### src/rtl/fifo_pkg.sv
// Purpose : shared types and helpers for the programmable synchronous FIFO family.
// Latency : n/a (declarations only).
// Backpr. : n/a.
// Contents: fifo_mode_e selects the read mode; cnt_width() sizes count/threshold
//           buses so they can hold every occupancy 0..DEPTH.
package fifo_pkg;

  typedef enum logic {
    FIFO_STD  = 1'b0,  // registered read, data_out updates the cycle after a pop
    FIFO_FWFT = 1'b1   // head word presented combinationally, rd_en pops it
  } fifo_mode_e;

  // Width needed to represent 0..depth inclusive (a full FIFO must be encodable).
  function automatic int cnt_width(input int depth);
    return $clog2(depth + 1);
  endfunction

endpackage

### src/rtl/fifo_mem.sv
// Purpose : DEPTH x WIDTH register array backing the FIFO storage.
// Latency : write lands on the rising edge; read is combinational from raddr.
// Backpr. : none; the caller decides when we is asserted.
// Ports   : clk; we/waddr/wdata synchronous write port; raddr/rdata async read port.
//           Contents are deliberately not reset.
module fifo_mem #(
  parameter int WIDTH = 16,
  parameter int DEPTH = 8,
  parameter int AW    = (DEPTH > 1) ? $clog2(DEPTH) : 1
) (
  input  logic             clk,
  input  logic             we,
  input  logic [AW-1:0]    waddr,
  input  logic [WIDTH-1:0] wdata,
  input  logic [AW-1:0]    raddr,
  output logic [WIDTH-1:0] rdata
);

  logic [WIDTH-1:0] mem [DEPTH];

  always_ff @(posedge clk) begin
    if (we) begin
      mem[waddr] <= wdata;
    end
  end

  // Pointers are kept below DEPTH by the owner, so no range guard is needed.
  assign rdata = mem[raddr];

endmodule

### src/rtl/sync_fifo_prog.sv
// Purpose : single-clock FIFO, any depth >= 2, programmable almost-full/almost-empty,
//           standard (registered) or first-word-fall-through read mode.
// Latency : write visible in count/flags 1 cycle later; read data 1 cycle (std) / 0 (FWFT).
// Backpr. : writes at full are rejected (overflow) unless a read is accepted the same
//           cycle; reads at empty are rejected (underflow). Ack/overflow/underflow lag 1 cycle.
// Ports   : clk, rst (sync, active-high); wr_en/data_in write side; rd_en/data_out read
//           side; afull_thresh/aempty_thresh run-time thresholds; full, empty, almostfull,
//           almostempty combinational flags; wr_ack, overflow, underflow registered pulses;
//           count = occupancy 0..FIFO_DEPTH.
module sync_fifo_prog
  import fifo_pkg::*;
#(
  parameter  int FIFO_WIDTH = 16,
  parameter  int FIFO_DEPTH = 8,
  parameter  int FWFT       = 0,
  localparam int CNT_W      = fifo_pkg::cnt_width(FIFO_DEPTH)
) (
  input  logic                  clk,
  input  logic                  rst,
  input  logic                  wr_en,
  input  logic [FIFO_WIDTH-1:0] data_in,
  input  logic                  rd_en,
  input  logic [CNT_W-1:0]      afull_thresh,
  input  logic [CNT_W-1:0]      aempty_thresh,
  output logic [FIFO_WIDTH-1:0] data_out,
  output logic                  full,
  output logic                  empty,
  output logic                  almostfull,
  output logic                  almostempty,
  output logic                  wr_ack,
  output logic                  overflow,
  output logic                  underflow,
  output logic [CNT_W-1:0]      count
);

  localparam int         PTR_W = (FIFO_DEPTH > 1) ? $clog2(FIFO_DEPTH) : 1;
  localparam fifo_mode_e MODE  = (FWFT != 0) ? FIFO_FWFT : FIFO_STD;

  localparam logic [CNT_W-1:0] DEPTH_CNT = CNT_W'(FIFO_DEPTH);
  localparam logic [PTR_W-1:0] LAST_PTR  = PTR_W'(FIFO_DEPTH - 1);

  // Explicit wrap so non power-of-two depths never index past the last entry.
  function automatic logic [PTR_W-1:0] ptr_inc(input logic [PTR_W-1:0] p);
    return (p == LAST_PTR) ? '0 : p + PTR_W'(1);
  endfunction

  logic [PTR_W-1:0]      wr_ptr;
  logic [PTR_W-1:0]      rd_ptr;
  logic [CNT_W-1:0]      count_q;
  logic                  rd_acc;
  logic                  wr_acc;
  logic                  mem_we;
  logic [FIFO_WIDTH-1:0] mem_rdata;

  // ---------------------------------------------------------------------------
  // Flags: purely combinational from occupancy, so a threshold change is seen
  // in the same cycle it is applied.
  // ---------------------------------------------------------------------------
  assign count       = count_q;
  assign full        = (count_q == DEPTH_CNT);
  assign empty       = (count_q == '0);
  assign almostfull  = (count_q >= afull_thresh);
  assign almostempty = !empty && (count_q <= aempty_thresh);

  // A read frees a slot in the same cycle, which is what lets a write at full
  // pass through. A read at empty is never accepted, even alongside a write.
  assign rd_acc = rd_en && !empty;
  assign wr_acc = wr_en && (!full || rd_acc);

  // Requests are ignored while reset is held, including the storage write.
  assign mem_we = wr_acc && !rst;

  // ---------------------------------------------------------------------------
  // Pointers, occupancy and the handshake pulses
  // ---------------------------------------------------------------------------
  always_ff @(posedge clk) begin
    if (rst) begin
      wr_ptr    <= '0;
      rd_ptr    <= '0;
      count_q   <= '0;
      wr_ack    <= 1'b0;
      overflow  <= 1'b0;
      underflow <= 1'b0;
    end else begin
      if (wr_acc) begin
        wr_ptr <= ptr_inc(wr_ptr);
      end
      if (rd_acc) begin
        rd_ptr <= ptr_inc(rd_ptr);
      end
      // Simultaneous accept leaves occupancy unchanged.
      unique case ({wr_acc, rd_acc})
        2'b10:   count_q <= count_q + CNT_W'(1);
        2'b01:   count_q <= count_q - CNT_W'(1);
        default: count_q <= count_q;
      endcase
      wr_ack    <= wr_acc;
      overflow  <= wr_en && !wr_acc;
      underflow <= rd_en && !rd_acc;
    end
  end

  // ---------------------------------------------------------------------------
  // Storage
  // ---------------------------------------------------------------------------
  fifo_mem #(
    .WIDTH (FIFO_WIDTH),
    .DEPTH (FIFO_DEPTH),
    .AW    (PTR_W)
  ) u_mem (
    .clk   (clk),
    .we    (mem_we),
    .waddr (wr_ptr),
    .wdata (data_in),
    .raddr (rd_ptr),
    .rdata (mem_rdata)
  );

  // ---------------------------------------------------------------------------
  // Read port: FWFT exposes the head entry directly; standard mode captures the
  // head into an output register on each accepted read and holds otherwise.
  // ---------------------------------------------------------------------------
  if (MODE == FIFO_FWFT) begin : g_fwft
    // Undefined while empty, but stable because rd_ptr only moves on a pop.
    assign data_out = mem_rdata;
  end else begin : g_std
    logic [FIFO_WIDTH-1:0] dout_q;

    always_ff @(posedge clk) begin
      if (rst) begin
        dout_q <= '0;
      end else if (rd_acc) begin
        dout_q <= mem_rdata;
      end
    end

    assign data_out = dout_q;
  end

endmodule
### config.mk
export PLATFORM = asap7
export DESIGN_NAME = sync_fifo_prog
export DESIGN_NICKNAME = d
export VERILOG_FILES = /design/src/rtl/fifo_pkg.sv /design/src/rtl/fifo_mem.sv /design/src/rtl/sync_fifo_prog.sv
export SDC_FILE = /design/constraint.sdc
export NUM_CORES = 1
export LEC_CHECK = 0
export BUFFER_PORTS_ARGS = -buffer_cell BUFx2_ASAP7_75t_R
export CORE_MARGIN = 0.5
export CORE_UTILIZATION = 39
export CORNER = BC
export DETAILED_ROUTE_END_ITERATION = 10
export SKIP_LAST_GASP = 1
export SLEW_MARGIN = 20
export SYNTH_ARGS = -nofsm -noshare
export SYNTH_HDL_FRONTEND = slang
export SYNTH_SLANG_ARGS = --single-unit
### constraint.sdc
# times in ps, capacitances in fF
create_clock -name clk -period 240 [get_ports clk]
set_clock_uncertainty 20 [all_clocks]
set_input_delay 12 -clock clk [delete_from_list [all_inputs] [get_ports clk]]
set_output_delay 12 -clock clk [all_outputs]
set_load 5 [all_outputs]
## Word-level counts from Yosys, hierarchy flattened

Memories as Yosys holds them, arrays and structs flattened. A register that Yosys moved wholly into a read port is not among the register bits.
Index checks and enable logic that the tools add are counted.

- Register bits: 13
- Output and inout port bits: 27
- Memories kept: 1
- Input bits: 28
- Memory bits (writable): 128

- $lt $le $gt $ge: 2
- Equal/unequal tests: 5
- Multiplexer cells: 5
- Reductions and logical operators: 14
- Add/subtract/negate cells: 4

Memories:

| name | words | width | rd ports | clocked after memory_dff | wr ports | line | source |
|---|---|---|---|---|---|---|---|
| u_mem.mem | 8 | 16 | 1 | 1 | 1 | fifo_mem.sv:19 | `logic [WIDTH-1:0] mem [DEPTH];` |

Operators with widths:

| operator | number |
|---|---|
| case mux 4 bit (2 select lines) | 1 |
| adder 3 x 1 -> 3 bit (second input constant) | 2 |
| == test 3 bit (second input constant) | 2 |
| logical AND 1 bit | 6 |
| 2-to-1 mux 3 bit | 2 |
| logical NOT 1 bit | 5 |
| adder 4 x 1 -> 4 bit (second input constant) | 1 |
| == test 4 bit (second input constant) | 1 |
| greater-or-equal comparator 4 bit | 1 |
| <= comparator 4 bit | 1 |
| logical NOT 4 bit | 1 |
| subtractor 4 x 1 -> 4 bit (second input constant) | 1 |
| == test 2 x 1 -> 1 bit (second input constant) | 1 |
| == test 2 bit (second input constant) | 1 |
| 2-to-1 mux 1 bit | 2 |
| nonzero test 2 bit | 1 |
| logical OR 1 bit | 1 |

## Longest topological paths before layout

Gate-level depths: netlist of the first run.

- Word-level depth: 8
- Gate-level depth with buffers: 9
- Mapped depth without buffers: 7

## By module

From an unflattened synthesis of the first run, not the netlist that was laid out.

- Cells, all modules: 818
- Area, all modules: 105.880 µm²

By module, submodules not included:

| module | cells an instance | seq. area each (µm²) | area an instance (µm²) | instances |
|---|---|---|---|---|
| fifo_mem | 652 | 37.325 | 84.506 | 1 |
| sync_fifo_prog | 166 | 8.456 | 21.374 | 1 |

## Worst setup path before layout of the first run

No wires, ideal clock.

- Path kind: register to register
- Start point: register count_q[1], in the netlist count[1]
- End point: register count_q[2], in the netlist count[2]
- Buffers on the path: 2
- Setup time: 10.1 ps
- Period minus slack after synthesis: 234.9 ps
- Cell stages (with the launch flop): 10
- Data arrival time: 204.8 ps
- Slack: 5.1 ps
- Cells stage by stage: DFFHQNx1 > BUFx6f > NAND3x2 > OA211x2 > BUFx2 > FAx1 > INVx1 > OR3x1 > AO21x1 > OA211x2

- Word-level cells in the longest chain between the ends: 7

RTL lines:

| element | line | source |
|---|---|---|
| start: declaration | sync_fifo_prog.sv:49 | `logic [CNT_W-1:0] count_q;` |
| start signal: assignment | sync_fifo_prog.sv:93 | `2'b10: count_q <= count_q + CNT_W'(1);` |
| start signal: assignment | sync_fifo_prog.sv:94 | `2'b01: count_q <= count_q - CNT_W'(1);` |
| start signal: assignment | sync_fifo_prog.sv:95 | `default: count_q <= count_q;` |
| logical NOT 4 bit | sync_fifo_prog.sv:61 | `assign empty = (count_q == '0);` |
| logical NOT 1 bit | sync_fifo_prog.sv:67 | `assign rd_acc = rd_en && !empty;` |
| logical AND 1 bit | sync_fifo_prog.sv:67 |  |
| logical OR 1 bit | sync_fifo_prog.sv:68 | `assign wr_acc = wr_en && (!full \|\| rd_acc);` |
| logical AND 1 bit | sync_fifo_prog.sv:68 |  |
| == test 2 x 1 -> 1 bit / == test 2 bit (equally long branches) | sync_fifo_prog.sv:92 | `unique case ({wr_acc, rd_acc})` |
| case mux 4 bit (2 select lines) / nonzero test 2 bit (equally long branches) | -- |  |

Parallel ways exist; a longest one is shown, timed or not.
A chain may end at the register's enable or synchronous reset.

## Final worst setup path of the first run

- Start point: register count_q[0], in the netlist count[0]
- End point: output almostempty

- Word-level cells in the longest chain between the ends: 3

RTL lines:

| element | line | source |
|---|---|---|
| branches (longest 2 deep; another with <= comparator 4 bit) | -- |  |
| logical AND 1 bit * | sync_fifo_prog.sv:63 | `assign almostempty = !empty && (count_q <= aempty_thresh);` |
| end: declaration | sync_fifo_prog.sv:29 | `output logic almostempty,` |

Mark *: on every way between the ends.

==> out/results.ini, run 1 <==
[worst_hold_path]
min_delay_worst_endpoint=u_mem.mem[4][15]$_DFFE_PP_
worstHoldPathType=input port to flop
min_from=data_in[15]
whs_path_depth=7

[place]
hpwl_mm=1.59
io_buffer_count=54
placed_area_um2=116
dp_slack_ps=18.0
place.gp.congestion=0.545

[layout]
layout-drive-gt1-share_pct=38.6
fin_area_um2=131
diodes=0
areaGrowthSynthToFinish_pct=17.5
nets=1108

[drt]
ant_nets=0
wl_m3_mm=1.22
first_iter_violations=211
vias=8502
first_pass_iters=4
m4_length_um=205
routed_wl_mm=2.56
drc_errors=0
drt-vias-per-instance=7.00
wl_m2_mm=1.11
wl_per_cell_um=2.10

[yosys]
synthTopCellsByArea=DFFHQNx1 41%, AND3x1 10%, OA211x2 7.1%, AO21x2 7.0%, INVx1 6.4%
synth_comb_area_leader=simple AND/OR/NAND/NOR gates
syn-cell-area_um2=112
yosysTopAreaCellShare_pct=41.0
ys_warn_count=1
yosysTopAreaCell=DFFHQNx1
synth_compound_area_share_pct=21.9
synthXorXnorAreaFrac_pct=0.431
synth-seq-cells=157
synth_fa_ha_area_share_pct=0.653
synthSimpleGateAreaFrac_pct=22.5
synth_cell_types=34
avgSynthCellArea_um2=0.120
synthesis.instances=931
seq_area_frac_synth_pct=41.0
syn-num-nets=960

[timing]
layout_setup_ws_ps=-9.14
finalCriticalPeriod_ps=249
slew_violations=0
rsz0062_at_grt=true
worst_pin_slew_ps=118
setup_viol=2
max_freq_mhz=4010
finalHoldViolations=0
min_period_over_period_pct=104
slew_headroom_pct=63.0

[critical_path]
cp.required_ps=208
rrSetupSlack_ps=6
startpoint_type=flop
critical_path_arrival_ps=217
reg2reg_from=count[1]$_SDFFE_PP0P_
end_kind=output port
crit_start=count[0]$_SDFFE_PP0P_
reg2regPathDepth=8
cp_max_fo=3
worstSetupPathType=flop to output port
r2r-end=u_mem.mem[2][6]$_DFFE_PP_

[grt]
grt_max_degree=49
grtUsageTotal_pct=9.78
grt_first_pass_wirelength_mm=3.93
first_global_vias=7446
gr-total-overflow=0

[die]
core_um2=282
die_w_um=17.9
num_io_pins=55
die_y_um=17.9
dieArea_um2=321
rows=62
start_util_pct=39.6

[clocking]
cts_buffers=17
clk_latency_ps=65
clk_pin_slew_ps=13
root_buffer=BUFx4
cts_tree=built
cts_buffer_depth=2
cts-htree-levels=4
clock-sinks=157

[pwr]
p_leak_nw=88.8
ir_drop_mv=7.86
total_power_mw=3.85
powerDensity_nw_per_um2=29300

[status]
status=finished, violations left
violations=negative setup slack

[run]
cap_viol_max_count=0

## cell usage after synthesis (all sizes together)
cell type	number
INV	163
DFFHQN	157
AO21	134
AND3	133
BUF	91
NAND2	73
OA211	68
OR3	35
NOR2	23
AO32	17
AND2	5
AND4	5
MAJ	4
OA31	3
OR2	3
AO22	2
OA21	2
OAI21	2
OR4	2
XNOR2	2
AND5	1
AO31	1
FA	1
NAND3	1
OAI22	1
OR5	1
XOR2	1
## timing repair
action | 4_1_cts | 5_1_grt
hold endpoints to repair | 157 | 0
pin swaps | 1 | 1
hold buffers | 109 | 0
resized for setup | 3 | 6
setup buffers | 3 | 7
endpoints found under the setup margin | 2 | 23
## stage by stage
stage | hold WS [ps] | TNS, ps | util, % | std cells
6_report | 4.38 | -10.2 | 46.5 | 1215
5_1_grt | 2.59 | -24.5 | 46.5 | 1215
4_1_cts | 3.87 | -41.4 | 46.3 | 1209
3_5_place_dp | 15.0 | 0 | 41.2 | 1066
3_3_place_gp | 15.0 | 0 | 41.2 | 1066
2_1_floorplan | -2.43 | 0 | - | 931
## layer usage
layer | GRT usage, % | part of all wire (%)
M5 | 1.49 | 0.86
M7 | 0 | 0
M3 | 19.2 | 48
M2 | 24.8 | 44
M4 | 2.07 | 8.0
M6 | 0 | 0
## how the worst max path moves through the flow
stage / slack, ps / end / depth (start not counted)
floorplan: 5 / count[2]$_SDFFE_PP0P_ / 9
global placement: 19 / count[2]$_SDFFE_PP0P_ / 7
detailed placement: 18 / count[2]$_SDFFE_PP0P_ / 7
CTS: -20 / almostempty / 6
global route: -16 / almostempty / 6
finish: -9 / almostempty / 6
## worst max-delay path, cell delays in order (launching register included)
cell and delay (ps):
DFFHQNx1 39, BUFx3 17, OR2x2 17, MAJx2 21, MAJx2 19, AO32x1 22
BUFx3 17
## report_power, final
| group | internal [mW] | switching, mW |
|---|---|---|
| registers | 1.32 | 0.121 |
| clock network | 0.685 | 0.404 |
| logic | 0.681 | 0.641 |
| total | 2.68 | 1.17 |
## layout make-up
class | count | area (um^2)
flip-flops and latches | 157 | 45.8
clock inverters | 5 | 0.394
clock buffers | 26 | 5.73
repair buffers | 220 | 17.6
well taps | 124 | 3.62
fillers | 1461 | 151
multi-input cells | 520 | 50.8
inverters | 163 | 7.14
## sequential cells by signal, summed over array words and instances (netlist names)
signal     count
u_mem.mem    128
data_out      16
count          4
rd_ptr         3
wr_ptr         3
overflow       1
underflow      1
wr_ack         1
## cells by family (layout without fill, tap and decap cells)
family / count (synthesis) / in the layout
DFF: 157 / 157
buffers and inverters: 254 / 414
AOI/OAI and AO/OA: 230 / 230
and+or+nand+nor: 282 / 282
xor gates and xnor gates: 3 / 3
adders and majority gates: 5 / 5
## cells in the final DEF (no fill, tap or decap), types with 2 or more instances in the layout
master      n
AND2x2      5
OA31x2      3
AO32x1     17
OR4x1       2
BUFx24      4
NAND2x1    73
AND3x1    133
INVx1     162
AND4x1      4
MAJx2       4
BUFx4f      5
OA21x2      2
OR3x1      35
XNOR2x2     2
AO21x1     58
BUFx6f     11
DFFHQNx1  156
BUFx3      46
OAI21x1     2
BUFx10     16
AO22x1      2
AO21x2     76
OA211x2    68
INVx3       4
BUFx2     162
NOR2x1     22
OR2x2       3
No activity file was read; power rests on OpenSTA's default activity.
==> run 2: changes to the inputs <==
- RECOVER_POWER: not set -> 100
- SKIP_CTS_REPAIR_TIMING: not set -> 1
==> out/results.ini, run 2 (same netlist as run 1, synthesis figures left out) <==
[clocking]
cts_buffers=17
clk_pin_slew_ps=12
clock-sinks=157
cts_tree=built
cts_buffer_depth=2
clk_latency_ps=65
root_buffer=BUFx4
cts-htree-levels=4

[place]
placed_cells=1066
dp_slack_ps=18.0
placed_area_um2=116
hpwl_mm=1.59
io_buffer_count=54
place.gp.congestion=0.545

[die]
start_util_pct=39.6
die_w_um=17.9
core_um2=282
num_io_pins=55
rows=62
die_y_um=17.9
dieArea_um2=321

[timing]
layout_setup_ws_ps=-13.6
finalCriticalPeriod_ps=254
worst_pin_slew_ps=118
min_period_over_period_pct=106
finalHoldViolations=0
setup_viol=2
rsz0062_at_grt=true
max_freq_mhz=3940
whs_ps=3.28
slew_headroom_pct=63.2
slew_violations=0

[drt]
wl_per_cell_um=2.12
wl_m2_mm=1.10
vias=8394
first_iter_violations=220
ant_nets=0
drc_errors=0
first_pass_iters=4
routed_wl_mm=2.54
m4_length_um=212
wl_m3_mm=1.20
drt-vias-per-instance=7.02

[pwr]
powerDensity_nw_per_um2=29500
ir_drop_mv=7.80
p_leak_nw=87.0

[worst_hold_path]
worstHoldPathType=input port to flop

[critical_path]
critical_path_arrival_ps=222
reg2regPathDepth=8
r2r-end=u_mem.mem[5][4]$_DFFE_PP_
cp_max_fo=8
worstSetupPathType=flop to output port
crit_start=count[0]$_SDFFE_PP0P_
setup.worst_path.end=almostempty
cp.required_ps=208
rrSetupSlack_ps=6
reg2reg_from=count[2]$_SDFFE_PP0P_
startpoint_type=flop
end_kind=output port

[status]
status=finished, violations left
violations=negative setup slack

[layout]
final_util_pct=45.9
regMostFlops=u_mem.mem
largest_register_ffs=128
areaGrowthSynthToFinish_pct=16.0
layout-drive-gt1-share_pct=37.4
nFillCells=1455
mostFrequentLayoutCells=162 x INVx1, 156 x DFFHQNx1, 153 x BUFx2, 133 x AND3x1, 76 x AO21x2
final_cell_count_no_fill=1196
fin_area_um2=129
nets=1089
diodes=0
final_common_cell=INVx1

[run]
cap_viol_max_count=0

[grt]
grtUsageTotal_pct=9.46
gr-total-overflow=0
first_global_vias=6888
grt_max_degree=49
grt_first_pass_wirelength_mm=3.76

==> run 2: area by class of cell <==
cell class / instances / area, um^2 / share of cell area, %
inverter: 163 / 7.14 / 5.52
multi-input combinational: 520 / 50.8 / 39.2
timing repair buffer: 201 / 16.0 / 12.3
sequential: 157 / 45.8 / 35.4
clock buffer: 26 / 5.73 / 4.43
clock inverter: 5 / 0.394 / 0.304
tap: 124 / 3.62 / 2.79
==> run 2: worst min path at each step <==
stage                from  slack [ps]                        end  cells after the start
6_report              rst           3     rd_ptr[1]$_SDFFE_PP0P_                      7
5_1_grt               rst           3     rd_ptr[1]$_SDFFE_PP0P_                      7
4_1_cts             rd_en         -52       underflow$_SDFF_PP0_                      2
3_5_place_dp        rd_en          15       underflow$_SDFF_PP0_                      2
3_3_place_gp        rd_en          15       underflow$_SDFF_PP0_                      2
2_1_floorplan  data_in[1]          -2  u_mem.mem[2][1]$_DFFE_PP_                      1
==> run 2: power breakdown <==
group	total (mW)	switching, mW	internal (mW)
Clock	1.09	0.402	0.685
Combinational	1.30	0.636	0.661
Sequential	1.44	0.121	1.32
Total	3.82	1.16	2.66
==> run 2: layer usage <==
layer,part of all wire (%),vias to the layer above,global-route usage (%)
M1,-,3336,-
M2,43,4559,24.3
M3,47,466,18.1
M4,8.3,33,2.21
M5,1.0,0,1.53
M6,0,0,0
M7,0,-,0
==> run 2: stage by stage <==
stage	total power, mW	TNS [ps]
floorplan	2.57	0
CTS	3.78	-43.2
global route	3.93	-39.1
global placement	2.71	0
detailed placement	2.71	0
finish	3.82	-25.5
==> run 2: critical path: stages, from the launching register on <==
cell and delay (ps):
DFFHQNx1 39, BUFx3 20, OR2x2 18, MAJx2 21, MAJx2 19, AO32x1 22, BUFx3 17
